File: src/rtl/fft_stage_sequencer.sv
// fft_stage_sequencer: issues radix-2 DIT butterfly read/write address pairs stage by stage
// over an in-place sample RAM, with a fixed-latency write-back pipeline.
module fft_stage_sequencer #(
    parameter int ADDR_WIDTH = 12,
    parameter int BF_LATENCY = 4
) (
    input  logic                  i_clk,
    input  logic                  i_rstn,
    input  logic                  i_DATA_LOADED,
    input  logic [ADDR_WIDTH-1:0] i_SAMPLES_NUMBER,
    output logic                  o_RD_EN,
    output logic [ADDR_WIDTH-1:0] o_ADDR_A,
    output logic [ADDR_WIDTH-1:0] o_ADDR_B,
    output logic [ADDR_WIDTH-2:0] o_TWIDDLE_IDX,
    output logic                  o_WR_EN,
    output logic [ADDR_WIDTH-1:0] o_WR_ADDR_A,
    output logic [ADDR_WIDTH-1:0] o_WR_ADDR_B,
    output logic [3:0]            o_STAGE,
    output logic                  o_BUSY,
    output logic                  o_CALC_END,
    output logic                  o_ERR
);
    typedef enum logic [1:0] {IDLE, ISSUE, DRAIN, DONE} state_t;

    localparam logic [ADDR_WIDTH-1:0] ONE = ADDR_WIDTH'(1);
    localparam logic [3:0]            LAT = 4'(BF_LATENCY);

    state_t                r_state;
    state_t                w_next;
    logic [3:0]            r_stage;
    logic [3:0]            r_log2;
    logic [3:0]            r_drain;
    logic [3:0]            w_log2;
    logic [ADDR_WIDTH-1:0] r_k;
    logic [ADDR_WIDTH-1:0] r_last_k;
    logic                  r_err;
    logic                  w_legal;
    logic                  w_last_k;
    logic                  w_last_stage;
    logic                  w_drain_end;
    logic [ADDR_WIDTH-1:0] w_half;
    logic [ADDR_WIDTH-1:0] w_pos;
    logic [ADDR_WIDTH-1:0] w_grp;
    logic [ADDR_WIDTH-1:0] w_addr_a;
    logic [ADDR_WIDTH-1:0] w_addr_b;
    logic [ADDR_WIDTH-2:0] w_tw;
    logic [2*ADDR_WIDTH:0] r_pipe [BF_LATENCY];

    // Legal sizes are powers of two from 2 up to the top address bit.
    assign w_legal = (i_SAMPLES_NUMBER > ONE) &&
                     ((i_SAMPLES_NUMBER & (i_SAMPLES_NUMBER - ONE)) == '0);

    always_comb begin
        w_log2 = '0;
        for (int i = 0; i < ADDR_WIDTH; i++)
            if (i_SAMPLES_NUMBER[i]) w_log2 = 4'(i);
    end

    assign w_last_k     = r_k == r_last_k;
    assign w_last_stage = r_stage == r_log2 - 4'd1;
    assign w_drain_end  = r_drain == 4'd1;

    always_comb begin
        w_next = r_state;
        case (r_state)
            IDLE, DONE: if (i_DATA_LOADED) w_next = w_legal ? ISSUE : IDLE;
            ISSUE:      if (w_last_k) w_next = DRAIN;
            DRAIN:      if (w_drain_end) w_next = w_last_stage ? DONE : ISSUE;
            default:    w_next = IDLE;
        endcase
    end

    always_ff @(posedge i_clk or negedge i_rstn) begin
        if (!i_rstn) r_state <= IDLE;
        else         r_state <= w_next;
    end

    always_ff @(posedge i_clk or negedge i_rstn) begin
        if (!i_rstn) begin
            r_stage  <= '0;
            r_k      <= '0;
            r_drain  <= '0;
            r_log2   <= '0;
            r_last_k <= '0;
            r_err    <= 1'b0;
        end else begin
            case (r_state)
                IDLE, DONE: begin
                    if (i_DATA_LOADED) begin
                        r_err <= !w_legal;
                        if (w_legal) begin
                            r_stage  <= '0;
                            r_k      <= '0;
                            r_log2   <= w_log2;
                            r_last_k <= (i_SAMPLES_NUMBER >> 1) - ONE;
                        end
                    end
                end
                ISSUE: begin
                    r_k <= w_last_k ? '0 : r_k + ONE;
                    if (w_last_k) r_drain <= LAT;
                end
                DRAIN: begin
                    r_drain <= r_drain - 4'd1;
                    if (w_drain_end && !w_last_stage) r_stage <= r_stage + 4'd1;
                end
                default: ;
            endcase
        end
    end

    // Butterfly k of stage s: group grp, offset pos within a span of 2*half samples.
    assign w_half   = ONE << r_stage;
    assign w_pos    = r_k & (w_half - ONE);
    assign w_grp    = r_k >> r_stage;
    assign w_addr_a = (w_grp << (r_stage + 4'd1)) | w_pos;
    assign w_addr_b = w_addr_a + w_half;
    assign w_tw     = w_pos[ADDR_WIDTH-2:0] << (r_log2 - 4'd1 - r_stage);

    assign o_RD_EN       = r_state == ISSUE;
    assign o_ADDR_A      = o_RD_EN ? w_addr_a : '0;
    assign o_ADDR_B      = o_RD_EN ? w_addr_b : '0;
    assign o_TWIDDLE_IDX = o_RD_EN ? w_tw : '0;
    assign o_STAGE       = r_stage;
    assign o_BUSY        = (r_state == ISSUE) || (r_state == DRAIN);
    assign o_CALC_END    = r_state == DONE;
    assign o_ERR         = r_err;

    always_ff @(posedge i_clk or negedge i_rstn) begin
        if (!i_rstn) begin
            for (int i = 0; i < BF_LATENCY; i++) r_pipe[i] <= '0;
        end else begin
            r_pipe[0] <= {o_RD_EN, o_ADDR_A, o_ADDR_B};
            for (int i = 1; i < BF_LATENCY; i++) r_pipe[i] <= r_pipe[i-1];
        end
    end

    assign {o_WR_EN, o_WR_ADDR_A, o_WR_ADDR_B} = r_pipe[BF_LATENCY-1];
endmodule

File: config.mk
export PLATFORM = ihp-sg13g2
export DESIGN_NAME = fft_stage_sequencer
export DESIGN_NICKNAME = d
export VERILOG_FILES = /design/src/rtl/fft_stage_sequencer.sv
export SDC_FILE = /design/constraint.sdc
export NUM_CORES = 1
export LEC_CHECK = 0
export BUFFER_PORTS_ARGS = -buffer_cell sg13g2_buf_2
export CAP_MARGIN = 20
export CORE_AREA = 18 18 176 179
export DETAILED_ROUTE_END_ITERATION = 12
export DIE_AREA = 0 0 194 197
export PLACE_DENSITY = 0.76
export SLEW_MARGIN = 0
export SYNTH_ARGS = -nofsm -noshare
export SYNTH_HDL_FRONTEND = slang
export SYNTH_SLANG_ARGS = --single-unit
File: constraint.sdc
create_clock -name i_clk -period 1.85 [get_ports i_clk]
set_input_delay 0.37 -clock i_clk [delete_from_list [all_inputs] [get_ports i_clk]]
set_output_delay 0.37 -clock i_clk [all_outputs]
set_load 0.005 [all_outputs]
==> qor.csv, run 1 <==
stage,metric,value,unit
timing,Slew HR,89.7,%
timing,unrepaired setup endpoints after global routing,yes,
synth,Synth Area per Inst,17.1,sq um
worst_setup_path,max incr delay on CP,0.23,ns
status,violated checks,"max-fanout violations, negative setup slack",
worst_setup_path,CP startpoint kind,flip-flop,
floorplan,Starting Density,52.2,%
power,Leak,637,nW
timing,count of pins over their slew limit,0,
cts,H-tree Lvls,5,
worst_setup_path,"Max FO, Critical Path",7,
timing,Layout Skew,0.0162,ns
status,status,finished with violations,
timing,fmax,0.430,GHz
cts,clock latency on the worst-skew pair,0.37,ns
drt,iteration count of the initial detailed-routing pass,5,
drt,vias post-DR,6915,
floorplan,Tap Cells,0,
synth,synthesized cell area,0.0131,sq mm
floorplan,Die Y,197,um
finish,final core occ,68.6,%
worst_setup_path,worst path required time,1.48,ns
drt,WL Metal3,11.8,mm
global_routing,Total GRT Usage,10.2,%
worst_setup_path,CP Cell Sequence,"buf_2, mux2_1, a22oi_1, or2_1, buf_1, nand3_1, o21ai_1, buf_2, a221oi_1, buf_2, buf_2",
synth,top-count cell post-synth,dfrbpq_1,
placement,placed insts,952,
synth,Synth Net Count,777,
synth,Synth Flop Type,dfrbpq_1,
floorplan,Die W,194,um
drt,WL/cell,28.2,um
finish,Antenna Diode Count,0,
finish,share of cells above drive strength 1,25.2,%
synth,Synth top area share,52.2,%
floorplan,Die ar.,0.0382,sq mm
placement,RD Place Congestion,0.561,
drt,Residual DRC,0,
floorplan,boundary pin count,83,
synth,post-synthesis compound-gate area fraction,11.6,%
timing,min Tclk post-route,2.33,ns
synth,post-synthesis xor/xnor area fraction,3.67,%
timing,Final Hold Fails,0,
drt,Avg Vias per Cell,6.46,
drt,DRT Metal2 WL,14.5,mm
worst_setup_path,Crit path top cell by count,buf_2,
global_routing,GRT Residual Overflow,0,
power,"Power, Total",10.0,mW
synth,"area leader, netlist",dfrbpq_1,
synth,Yosys warning count,1,
cts,clock slew at reported path FFs,0.03,ns
worst_setup_path,Crit Path Class,reg -> out,
worst_setup_path,CP max-delay cell,dfrbpq_2,
synth,synth top area cells,"dfrbpq_1 (52%), o21ai_1 (4.9%), buf_1 (4.1%)",
drt,Routed WL,30.1,mm
synth,largest family of logic cells by synthesized area,simple AND/OR/NAND/NOR gates,
floorplan,Core Box Area,0.0250,sq mm
cts,clock root cell,buf_8,
job,MaxCap Viol Count,0,
cts,"Hold-fix buffers, CTS",0,
cts,Num CTS Buffers,49,
timing,TNS Setup,-11.35,ns
timing,Worst-Margin Slew,0.259,ns
worst_setup_path,CP endpoint kind,output pin,
timing,final-report setup violation count,31,
placement,pre-CTS setup slack,-0.0547,ns
timing,PnR worst setup slack,-0.476,ns
synth,Simple-Gate Fraction of Synth Area,20.1,%
synth,"flops & latches, synth",139,
drt,initial DRC count,601,
finish,fin cells,1070,
global_routing,vias in the first global route,6608,
synth,register area share after synthesis,52.2,%
placement,port bufs,82,
drt,DR WL Metal4,3.70,mm
drt,ANT nets after route,0,
cts,CTS tree,done,
global_routing,first-pass GRT wire length,45.5,mm
power,Power Dens Cells,584,mW/mm^2
cts,Longest Clk Path Bufs,3,
synth,Post-Syn Instances,762,
timing,max-fanout violation count,1,
worst_setup_path,Worst EP arrival,1.96,ns
worst_hold_path,worst min path class,reg -> reg,
placement,Post-DP HPWL,21.5,mm
power,Peak VDD IR,0.00576,V
global_routing,initial antenna violation count,0,
timing,Tcrit/Tclk final,126,%
synth,multiplexer share of the synthesized area,5.37,%
finish,nets,1076,
floorplan,Row Count,42,
global_routing,largest net degree at the start of global routing,17,
finish,Synth-to-Final Area Change,31.4,%
synth,post-synth cell types,38,
synth,"top cells by count, synth","dfrbpq_1 (139), buf_1 (73), o21ai_1 (71), nor2_1 (61), a21oi_1 (58)",
cts,CTS sink count,139,
==> timing repair <==
| action | in CTS | in global routing |
|---|---|---|
| resized for setup | 71 | 26 |
| setup endpoints to repair | 32 | 35 |
| setup buffers | 39 | 22 |
| endpoints found under the hold margin | 0 | 0 |
| pin swaps | 31 | 36 |
==> cell families (layout without fill, tap and decap cells) <==
family,Yosys count,after routing
AO/OA/AOI/OAI,157,157
XOR/XNOR,33,33
buffers and inverters,115,423
flip-flops,139,139
multiplexers,33,33
AND/OR/NAND/NOR,285,285
==> worst max-delay path: cells and delay by family, from the launching register on <==
kind | cells | cell delay (ns)
buffers and inverters | 5 | 0.61
AO/OA/AOI/OAI | 3 | 0.28
flip-flops | 1 | 0.23
multiplexers | 1 | 0.19
AND/OR/NAND/NOR | 2 | 0.26
==> state kept, by name (all words and copies together), names as in the netlist <==
register / flops
o_ERR: 1
o_STAGE: 4
o_WR_ADDR_A: 12
o_WR_ADDR_B: 12
o_WR_EN: 1
r_drain: 4
r_k: 12
r_last_k: 12
r_log2: 4
r_pipe: 75
r_state: 2
==> power by group <==
part           internal [mW]  total (mW)  switching [mW]
sequential              4.18        4.27          0.0913
clock                   2.58        3.64            1.06
combinational           1.00        2.11            1.10
total                   7.76        10.0            2.26
==> path summary, 6_finish.rpt <==
kind	startpoint	endpoint	slack, ns	cells past startpoint
worst min-delay path	r_pipe[26]	o_WR_ADDR_B[1]	0.19	0
worst max register to register	o_STAGE[0]	r_pipe[94]	0.13	12
worst max-delay path	o_STAGE[2]	o_ADDR_B[2]	-0.48	11
min in group asynchronous	i_rstn	r_pipe[30]	0.27	1
max in group asynchronous	i_rstn	r_pipe[46]	1.01	4
worst min register to register	r_pipe[26]	o_WR_ADDR_B[1]	0.19	0
==> routing by layer <==
| layer | track usage (%) | vias up | part of all wire, % |
|---|---|---|---|
| Metal1 | - | 3335 | - |
| Metal3 | 14.6 | 500 | 39 |
| Metal5 | 0 | - | 0.41 |
| Metal4 | 1.87 | 23 | 12 |
| Metal2 | 25.7 | 3057 | 48 |
==> through the flow <==
step / instance area (sq um) / hold slack, ns
global placement: 14600 / 0.184
floorplan: 13100 / 0.184
CTS: 16900 / 0.174
finish: 17100 / 0.185
detailed placement: 14600 / 0.184
global route: 17100 / 0.167
==> final cells by class <==
cell class	count	area, sq um
clock buffers	49	1500
clock inverters	11	59.9
fillers	1099	7850
inverters	31	171
multi-input cells	508	5560
flip-flops and latches	139	6820
repair buffers	332	3030
==> layout by cell type, fill, tap and decap left out, types with 16 or more instances in the layout <==
cell      netlist  final
buf_1          73    184
dfrbpq_1      139    135
buf_2           4    124
o21ai_1        71     71
buf_8           2     51
nand2_1        53     49
nor2_1         61     45
a21oi_1        58     42
inv_1          31     41
nand3_1        31     31
mux2_1         27     27
buf_16          2     18
xnor2_1        17     17
nor2_2          1     17
nand4_1        17     17
a21oi_2         1     17
xor2_1         16     16
nor2b_1        21     16
No activity file was read; power rests on OpenSTA's default activity.
==> run 2: changes to the inputs <==
--- a/config.mk
+++ b/config.mk
@@ -5,12 +5,14 @@
 export SDC_FILE = /design/constraint.sdc
 export NUM_CORES = 1
 export LEC_CHECK = 0
+export ABC_CLOCK_PERIOD_IN_PS = 1850
 export BUFFER_PORTS_ARGS = -buffer_cell sg13g2_buf_2
 export CAP_MARGIN = 20
-export CORE_AREA = 18 18 176 179
+export CORE_AREA = 18 18 228 231
 export DETAILED_ROUTE_END_ITERATION = 12
-export DIE_AREA = 0 0 194 197
-export PLACE_DENSITY = 0.76
+export DIE_AREA = 0 0 246 249
+export PLACE_DENSITY = 0.46
+export RECOVER_POWER = 25
 export SLEW_MARGIN = 0
 export SYNTH_ARGS = -nofsm -noshare
 export SYNTH_HDL_FRONTEND = slang
==> run 2 against run 1 <==
The run still ends with max-fanout violations, negative setup slack unresolved. Routed wire length grew 2.0%. Worst setup slack improved by 0.11 ns. Total power shrank 0.80%. Critical path depth is the same. Non-clock buffer count grew 58.
==> qor.csv, run 2 (same netlist as run 1, synthesis figures left out) <==
stage,metric,value,unit,change
finish,max FFs per register,75,,unchanged
power,Peak VDD IR,0.00950,V,+65%
drt,Avg Vias per Cell,5.83,,-9.8%
finish,final core occ,39.7,%,-29 points
timing,count of pins over their slew limit,0,,unchanged
status,status,finished with violations,,
worst_setup_path,R2R Path Start,o_STAGE[0],,
timing,final-report setup violation count,32,,+3.2%
timing,Layout Skew,0.0123,ns,-0.00389 ns
status,violated checks,"max-fanout violations, negative setup slack",,
finish,"commonest non-fill, non-tap cell in the layout",buf_1,,
global_routing,grt Metal3 use,10.0,%,-4.6 points
global_routing,first-pass GRT wire length,46.2,mm,+1.5%
cts,clock latency on the worst-skew pair,0.37,ns,about the same
finish,fin cells,1128,,+5.4%
timing,fmax,0.451,GHz,+5.0%
finish,most flop-heavy register,r_pipe,,
global_routing,Total GRT Usage,6.58,%,-3.7 points
worst_setup_path,R2R setup slack,-0.30,ns,-0.43 ns
finish,most frequent cells in the layout,"buf_1 (232), dfrbpq_1 (135), buf_2 (132)",,
cts,"Hold-fix buffers, CTS",0,,unchanged
timing,TNS Setup,-9.16,ns,+2.18 ns
timing,min Tclk post-route,2.22,ns,-0.110 ns
global_routing,global-route Metal4 utilization,0.208,%,-1.7 points
placement,RD Place Congestion,0.501,,-11%
worst_setup_path,Critical Path Start,o_STAGE[0],,
placement,port bufs,82,,unchanged
cts,CTS sink count,139,,unchanged
floorplan,Starting Density,29.4,%,-23 points
drt,Routed WL,30.7,mm,+2.0%
timing,PnR worst setup slack,-0.366,ns,+0.110 ns
finish,Antenna Diode Count,0,,unchanged
global_routing,vias in the first global route,6511,,-1.5%
cts,H-tree Lvls,5,,unchanged
cts,clock root cell,buf_8,,
global_routing,largest net degree at the start of global routing,17,,unchanged
timing,Final Hold Fails,0,,unchanged
cts,Num CTS Buffers,49,,unchanged
timing,max-fanout violation count,1,,unchanged
drt,Residual DRC,0,,unchanged
worst_setup_path,Crit Path Class,reg -> out,,
drt,WL/cell,27.2,um,-3.2%
worst_setup_path,CP endpoint,o_ADDR_B[7],,
finish,multi-input logic area,0.00562,sq mm,+1.1%
worst_hold_path,hold_sp,r_pipe[32],,
placement,pre-CTS setup slack,-0.196,ns,-0.142 ns
worst_setup_path,R2R cell count,20,,+8
global_routing,layer carrying the most global-route usage,Metal2,,
worst_hold_path,worst min path class,reg -> reg,,
power,"Power, Total",9.94,mW,-0.80%
job,MaxCap Viol Count,0,,unchanged
timing,WHS,0.184,ns,-0.00140 ns
drt,vias post-DR,6579,,-4.9%
worst_setup_path,"Max FO, Critical Path",8,,+1
global_routing,initial antenna violation count,0,,unchanged
timing,Slew HR,88.1,%,-1.6 points
placement,placed insts,999,,+4.9%
finish,nets,1134,,+5.4%
timing,unrepaired setup endpoints after global routing,yes,,
cts,Longest Clk Path Bufs,3,,unchanged
worst_setup_path,Worst EP arrival,1.85,ns,-0.11 ns
floorplan,Row Count,56,,+33%
floorplan,Tap Cells,0,,unchanged
finish,Synth-to-Final Area Change,35.0,%,
floorplan,Die Y,249,um,+26%
drt,ANT nets after route,0,,unchanged
worst_setup_path,CP startpoint kind,flip-flop,,
finish,post-route cell area,0.0176,sq mm,+2.8%
power,Leak,1790,nW,+180%
floorplan,Core Box Area,0.0444,sq mm,+78%
floorplan,boundary pin count,83,,unchanged
placement,dpl cell area,0.0151,sq mm,+2.9%
timing,Tcrit/Tclk final,120,%,-6.0 points
global_routing,GRT Residual Overflow,0,,unchanged
global_routing,GR Util Metal2,16.9,%,-8.8 points
floorplan,Die W,246,um,+27%
drt,iteration count of the initial detailed-routing pass,4,,-1
cts,CTS tree,done,,
worst_setup_path,Reg-to-Reg End,r_pipe[84],,
finish,fillers,2777,,+150%
power,Power Dens Cells,564,mW/mm^2,-3.5%
finish,share of cells above drive strength 1,25.9,%,+0.65 points
timing,Worst-Margin Slew,0.299,ns,+0.0405 ns
cts,clock slew at reported path FFs,0.03,ns,about the same
worst_setup_path,CP endpoint kind,output pin,,
worst_setup_path,worst path required time,1.48,ns,about the same
finish,Seq. cell area,0.00682,sq mm,unchanged
drt,initial DRC count,271,,-55%
floorplan,Die ar.,0.0613,sq mm,+60%
placement,Post-DP HPWL,23.4,mm,+9.2%
run 2: changes by cell type in the layout (fill, tap and decap cells not counted), sizes merged:
| cell | previous run | this run |
|---|---|---|
| buf | 381 | 439 |
run 2: power by group:
group,internal [mW],switching (mW)
clock,2.58,1.09
combinational,0.952,1.06
sequential,4.18,0.0794
total,7.71,2.23
run 2: final cells by class:
class | count | share of cell area, %
clock buffers | 49 | 8.53
multi-input cells | 508 | 31.9
clock inverters | 11 | 0.340
inverters | 31 | 0.988
flip-flops and latches | 139 | 38.7
repair buffers | 390 | 19.6
run 2: layer usage:
metal	share of wire (%)	routed length, um	vias up
Metal1	-	-	3435
Metal2	53	16300	2982
Metal3	43	13100	158
Metal4	4.2	1290	4
Metal5	0.11	33	-
run 2: how the worst min path moves through the flow:
stage                                end  cells after the start
after floorplan           o_WR_ADDR_A[0]                      0
after global routing          r_pipe[68]                      0
after CTS                     r_pipe[47]                      0
after detailed placement  o_WR_ADDR_A[7]                      0
after global placement        r_pipe[27]                      0
final                     o_WR_ADDR_B[7]                      0
run 2: what timing repair did:
action,in CTS,in global routing
pin swaps,43,33
hold endpoints to repair,0,0
resized for setup,70,44
setup buffers,57,26
endpoints found under the setup margin,36,41
run 2: worst max-delay path, cell delays in order (launching register included):
cell      delay (ns)
dfrbpq_2        0.21
buf_8           0.10
mux2_1          0.17
buf_1           0.08
nor2b_2         0.09
or2_1           0.14
buf_1           0.09
nor2_2          0.07
a221oi_1        0.09
a221oi_1        0.21
a21oi_1         0.13
buf_2           0.10
==> run 3: changes to the inputs <==
--- a/config.mk
+++ b/config.mk
@@ -6,12 +6,12 @@
 export NUM_CORES = 1
 export LEC_CHECK = 0
 export ABC_CLOCK_PERIOD_IN_PS = 1850
-export BUFFER_PORTS_ARGS = -buffer_cell sg13g2_buf_2
 export CAP_MARGIN = 20
 export CORE_AREA = 18 18 228 231
 export DETAILED_ROUTE_END_ITERATION = 12
 export DIE_AREA = 0 0 246 249
-export PLACE_DENSITY = 0.46
+export DONT_BUFFER_PORTS = 1
+export PLACE_DENSITY = 0.44
 export RECOVER_POWER = 25
 export SLEW_MARGIN = 0
 export SYNTH_ARGS = -nofsm -noshare
==> run 3 against run 2 <==
The flow still finishes with violations (max-fanout violations, negative setup slack). Routed wire length grew 0.37%. Worst setup slack improved by 0.058 ns. Final area down 6.5%. Critical path type unchanged. Flip-flop and latch count stayed put. First-iteration DRC count increased by 3.0%. Critical endpoint is now o_ADDR_B[10]. Largest cell class unchanged.
==> qor.csv, run 3 (same netlist as run 1, synthesis figures left out) <==
stage,metric,value,unit,change
status,status,finished with violations,,
status,violated checks,"max-fanout violations, negative setup slack",,
global_routing,GRT Residual Overflow,0,,unchanged
drt,ANT nets after route,0,,unchanged
power,Power Dens Cells,608,mW/mm^2,+7.8%
drt,Residual DRC,0,,unchanged
timing,final-report setup violation count,31,,-3.1%
worst_setup_path,Crit Path Class,reg -> out,,
timing,min Tclk post-route,2.16,ns,-0.0576 ns
drt,vias post-DR,6233,,-5.3%
timing,WHS,0.104,ns,-0.0798 ns
floorplan,Starting Density,29.4,%,unchanged
drt,Avg Vias per Cell,6.39,,+9.6%
finish,"commonest non-fill, non-tap cell in the layout",buf_1,,
placement,RD Place Congestion,0.500,,-0.36%
global_routing,initial antenna violation count,0,,unchanged
placement,pre-CTS setup slack,-0.257,ns,-0.0611 ns
finish,Antenna Diode Count,0,,unchanged
global_routing,first-pass GRT wire length,46.3,mm,+0.34%
finish,nets,981,,-13%
finish,Synth-to-Final Area Change,26.3,%,
global_routing,Total GRT Usage,6.57,%,-0.0094 points
timing,unrepaired setup endpoints after global routing,yes,,
finish,most flop-heavy register,r_pipe,,
worst_setup_path,R2R cell count,8,,-60%
worst_setup_path,CP startpoint kind,flip-flop,,
floorplan,boundary pin count,83,,unchanged
cts,H-tree Lvls,5,,unchanged
cts,CTS sink count,139,,unchanged
floorplan,Tap Cells,0,,unchanged
global_routing,vias in the first global route,6368,,-2.2%
worst_setup_path,CP endpoint kind,output pin,,
worst_setup_path,R2R Path Start,r_k[3],,
timing,max-fanout violation count,1,,unchanged
timing,Worst-Margin Slew,0.385,ns,+0.0862 ns
drt,iteration count of the initial detailed-routing pass,5,,+1
cts,clock slew at reported path FFs,0.03,ns,about the same
power,"Power, Total",10.0,mW,+0.80%
timing,fmax,0.463,GHz,+2.7%
floorplan,Die W,246,um,unchanged
finish,max FFs per register,75,,unchanged
timing,Slew HR,84.6,%,-3.4 points
drt,WL/cell,31.6,um,+16%
worst_setup_path,Reg-to-Reg End,r_k[11],,
drt,Top Layer Used,Metal5,,
finish,share of cells above drive strength 1,23.0,%,-2.9 points
cts,Num CTS Buffers,49,,unchanged
power,Peak VDD IR,0.0113,V,+19%
floorplan,Core Box Area,0.0444,sq mm,unchanged
floorplan,Row Count,56,,unchanged
job,MaxCap Viol Count,0,,unchanged
floorplan,Die Y,249,um,unchanged
drt,DRT Metal2 WL,15.2,mm,-6.9%
cts,clock latency on the worst-skew pair,0.37,ns,about the same
placement,Post-DP HPWL,22.2,mm,-5.2%
drt,WL Metal3,14.3,mm,+8.7%
cts,Longest Clk Path Bufs,3,,unchanged
worst_setup_path,worst path required time,1.48,ns,about the same
cts,clock root cell,buf_8,,
drt,Routed WL,30.8,mm,+0.37%
worst_setup_path,"Max FO, Critical Path",8,,unchanged
timing,PnR worst setup slack,-0.309,ns,+0.0576 ns
power,Leak,1860,nW,+3.9%
worst_setup_path,R2R setup slack,0.17,ns,+0.47 ns
worst_hold_path,worst min path class,in -> async,,
drt,DR WL Metal4,1.39,mm,+8.1%
worst_setup_path,Worst EP arrival,1.79,ns,-0.06 ns
timing,count of pins over their slew limit,0,,unchanged
timing,Final Hold Fails,0,,unchanged
timing,Tcrit/Tclk final,117,%,-3.1 points
drt,initial DRC count,279,,+3.0%
cts,CTS tree,done,,
placement,port bufs,0,,-100%
floorplan,Die ar.,0.0613,sq mm,unchanged
timing,Layout Skew,0.0164,ns,+0.00411 ns
global_routing,largest net degree at the start of global routing,140,,+123
finish,most frequent cells in the layout,"buf_1 (156), dfrbpq_1 (134), o21ai_1 (71)",,
==> run 3: changes by cell type in the layout (fill, tap and decap cells not counted), moves of 3 or more <==
cell | previous run | this run
a21oi_1 | 39 | 36
a21oi_2 | 20 | 23
and2_1 | 17 | 13
and2_2 | 1 | 5
buf_1 | 232 | 156
buf_2 | 132 | 51
nand2_1 | 46 | 49
nand2_2 | 7 | 4
nor2_1 | 45 | 42
nor2_2 | 17 | 20
nor2b_1 | 18 | 15
nor2b_2 | 3 | 6
==> run 3: through the flow <==
stage	TNS (ns)	cells	area, sq um	util (%)
floorplan	0	762	13100	-
global placement	-0.278	854	13800	31.1
detailed placement	-4.16	855	13800	31.1
CTS	-6.65	955	16100	36.2
global route	-9.77	975	16500	37.1
finish	-7.09	975	16500	37.1
==> run 3: final cells by class <==
class | instances | area [sq um]
fillers | 2773 | 27900
flip-flops and latches | 139 | 6820
multi-input cells | 508 | 5640
repair buffers | 237 | 2280
clock buffers | 49 | 1500
inverters | 31 | 174
clock inverters | 11 | 59.9
==> run 3: worst max-delay path, stage by stage, from the launching register on <==
cell      delay (ns)
dfrbpq_2        0.20
buf_8           0.10
or2_1           0.13
buf_8           0.09
nor4_2          0.16
buf_1           0.11
a221oi_1        0.05
a22oi_1         0.14
buf_2           0.12
o21ai_1         0.07
a21o_1          0.15
a21oi_2         0.10
==> run 3: repair_timing <==
| action | CTS | global route |
|---|---|---|
| pin swaps | 50 | 54 |
| hold buffers | 0 | 0 |
| setup buffers | 43 | 29 |
| resized for setup | 80 | 50 |
| endpoints found under the setup margin | 42 | 34 |
==> run 3: worst max-delay path by stage <==
stage                           from      endpoint  slack [ns]  depth (start not counted)
final                     o_STAGE[0]  o_ADDR_B[10]       -0.31                         11
after global routing      o_STAGE[0]   o_ADDR_A[5]       -0.41                          9
after CTS                 o_STAGE[0]   o_ADDR_A[4]       -0.27                          8
after detailed placement  o_STAGE[2]  o_ADDR_B[10]       -0.26                          9
after global placement    o_STAGE[1]   o_ADDR_B[6]       -0.05                          9
after floorplan           o_STAGE[0]   o_ADDR_B[7]        0.01                          9
==> run 3: metal layers <==
metal | vias up | GRT usage, %
Metal1 | 3136 | -
Metal4 | 2 | 0.0862
Metal5 | - | 0
Metal3 | 225 | 10.9
Metal2 | 2870 | 15.8
==> run 3: power by group <==
| part | switching (mW) | total, mW | internal (mW) |
|---|---|---|---|
| clock | 1.12 | 3.70 | 2.58 |
| combinational | 1.04 | 2.05 | 1.01 |
| sequential | 0.0925 | 4.27 | 4.18 |
| total | 2.25 | 10.0 | 7.76 |
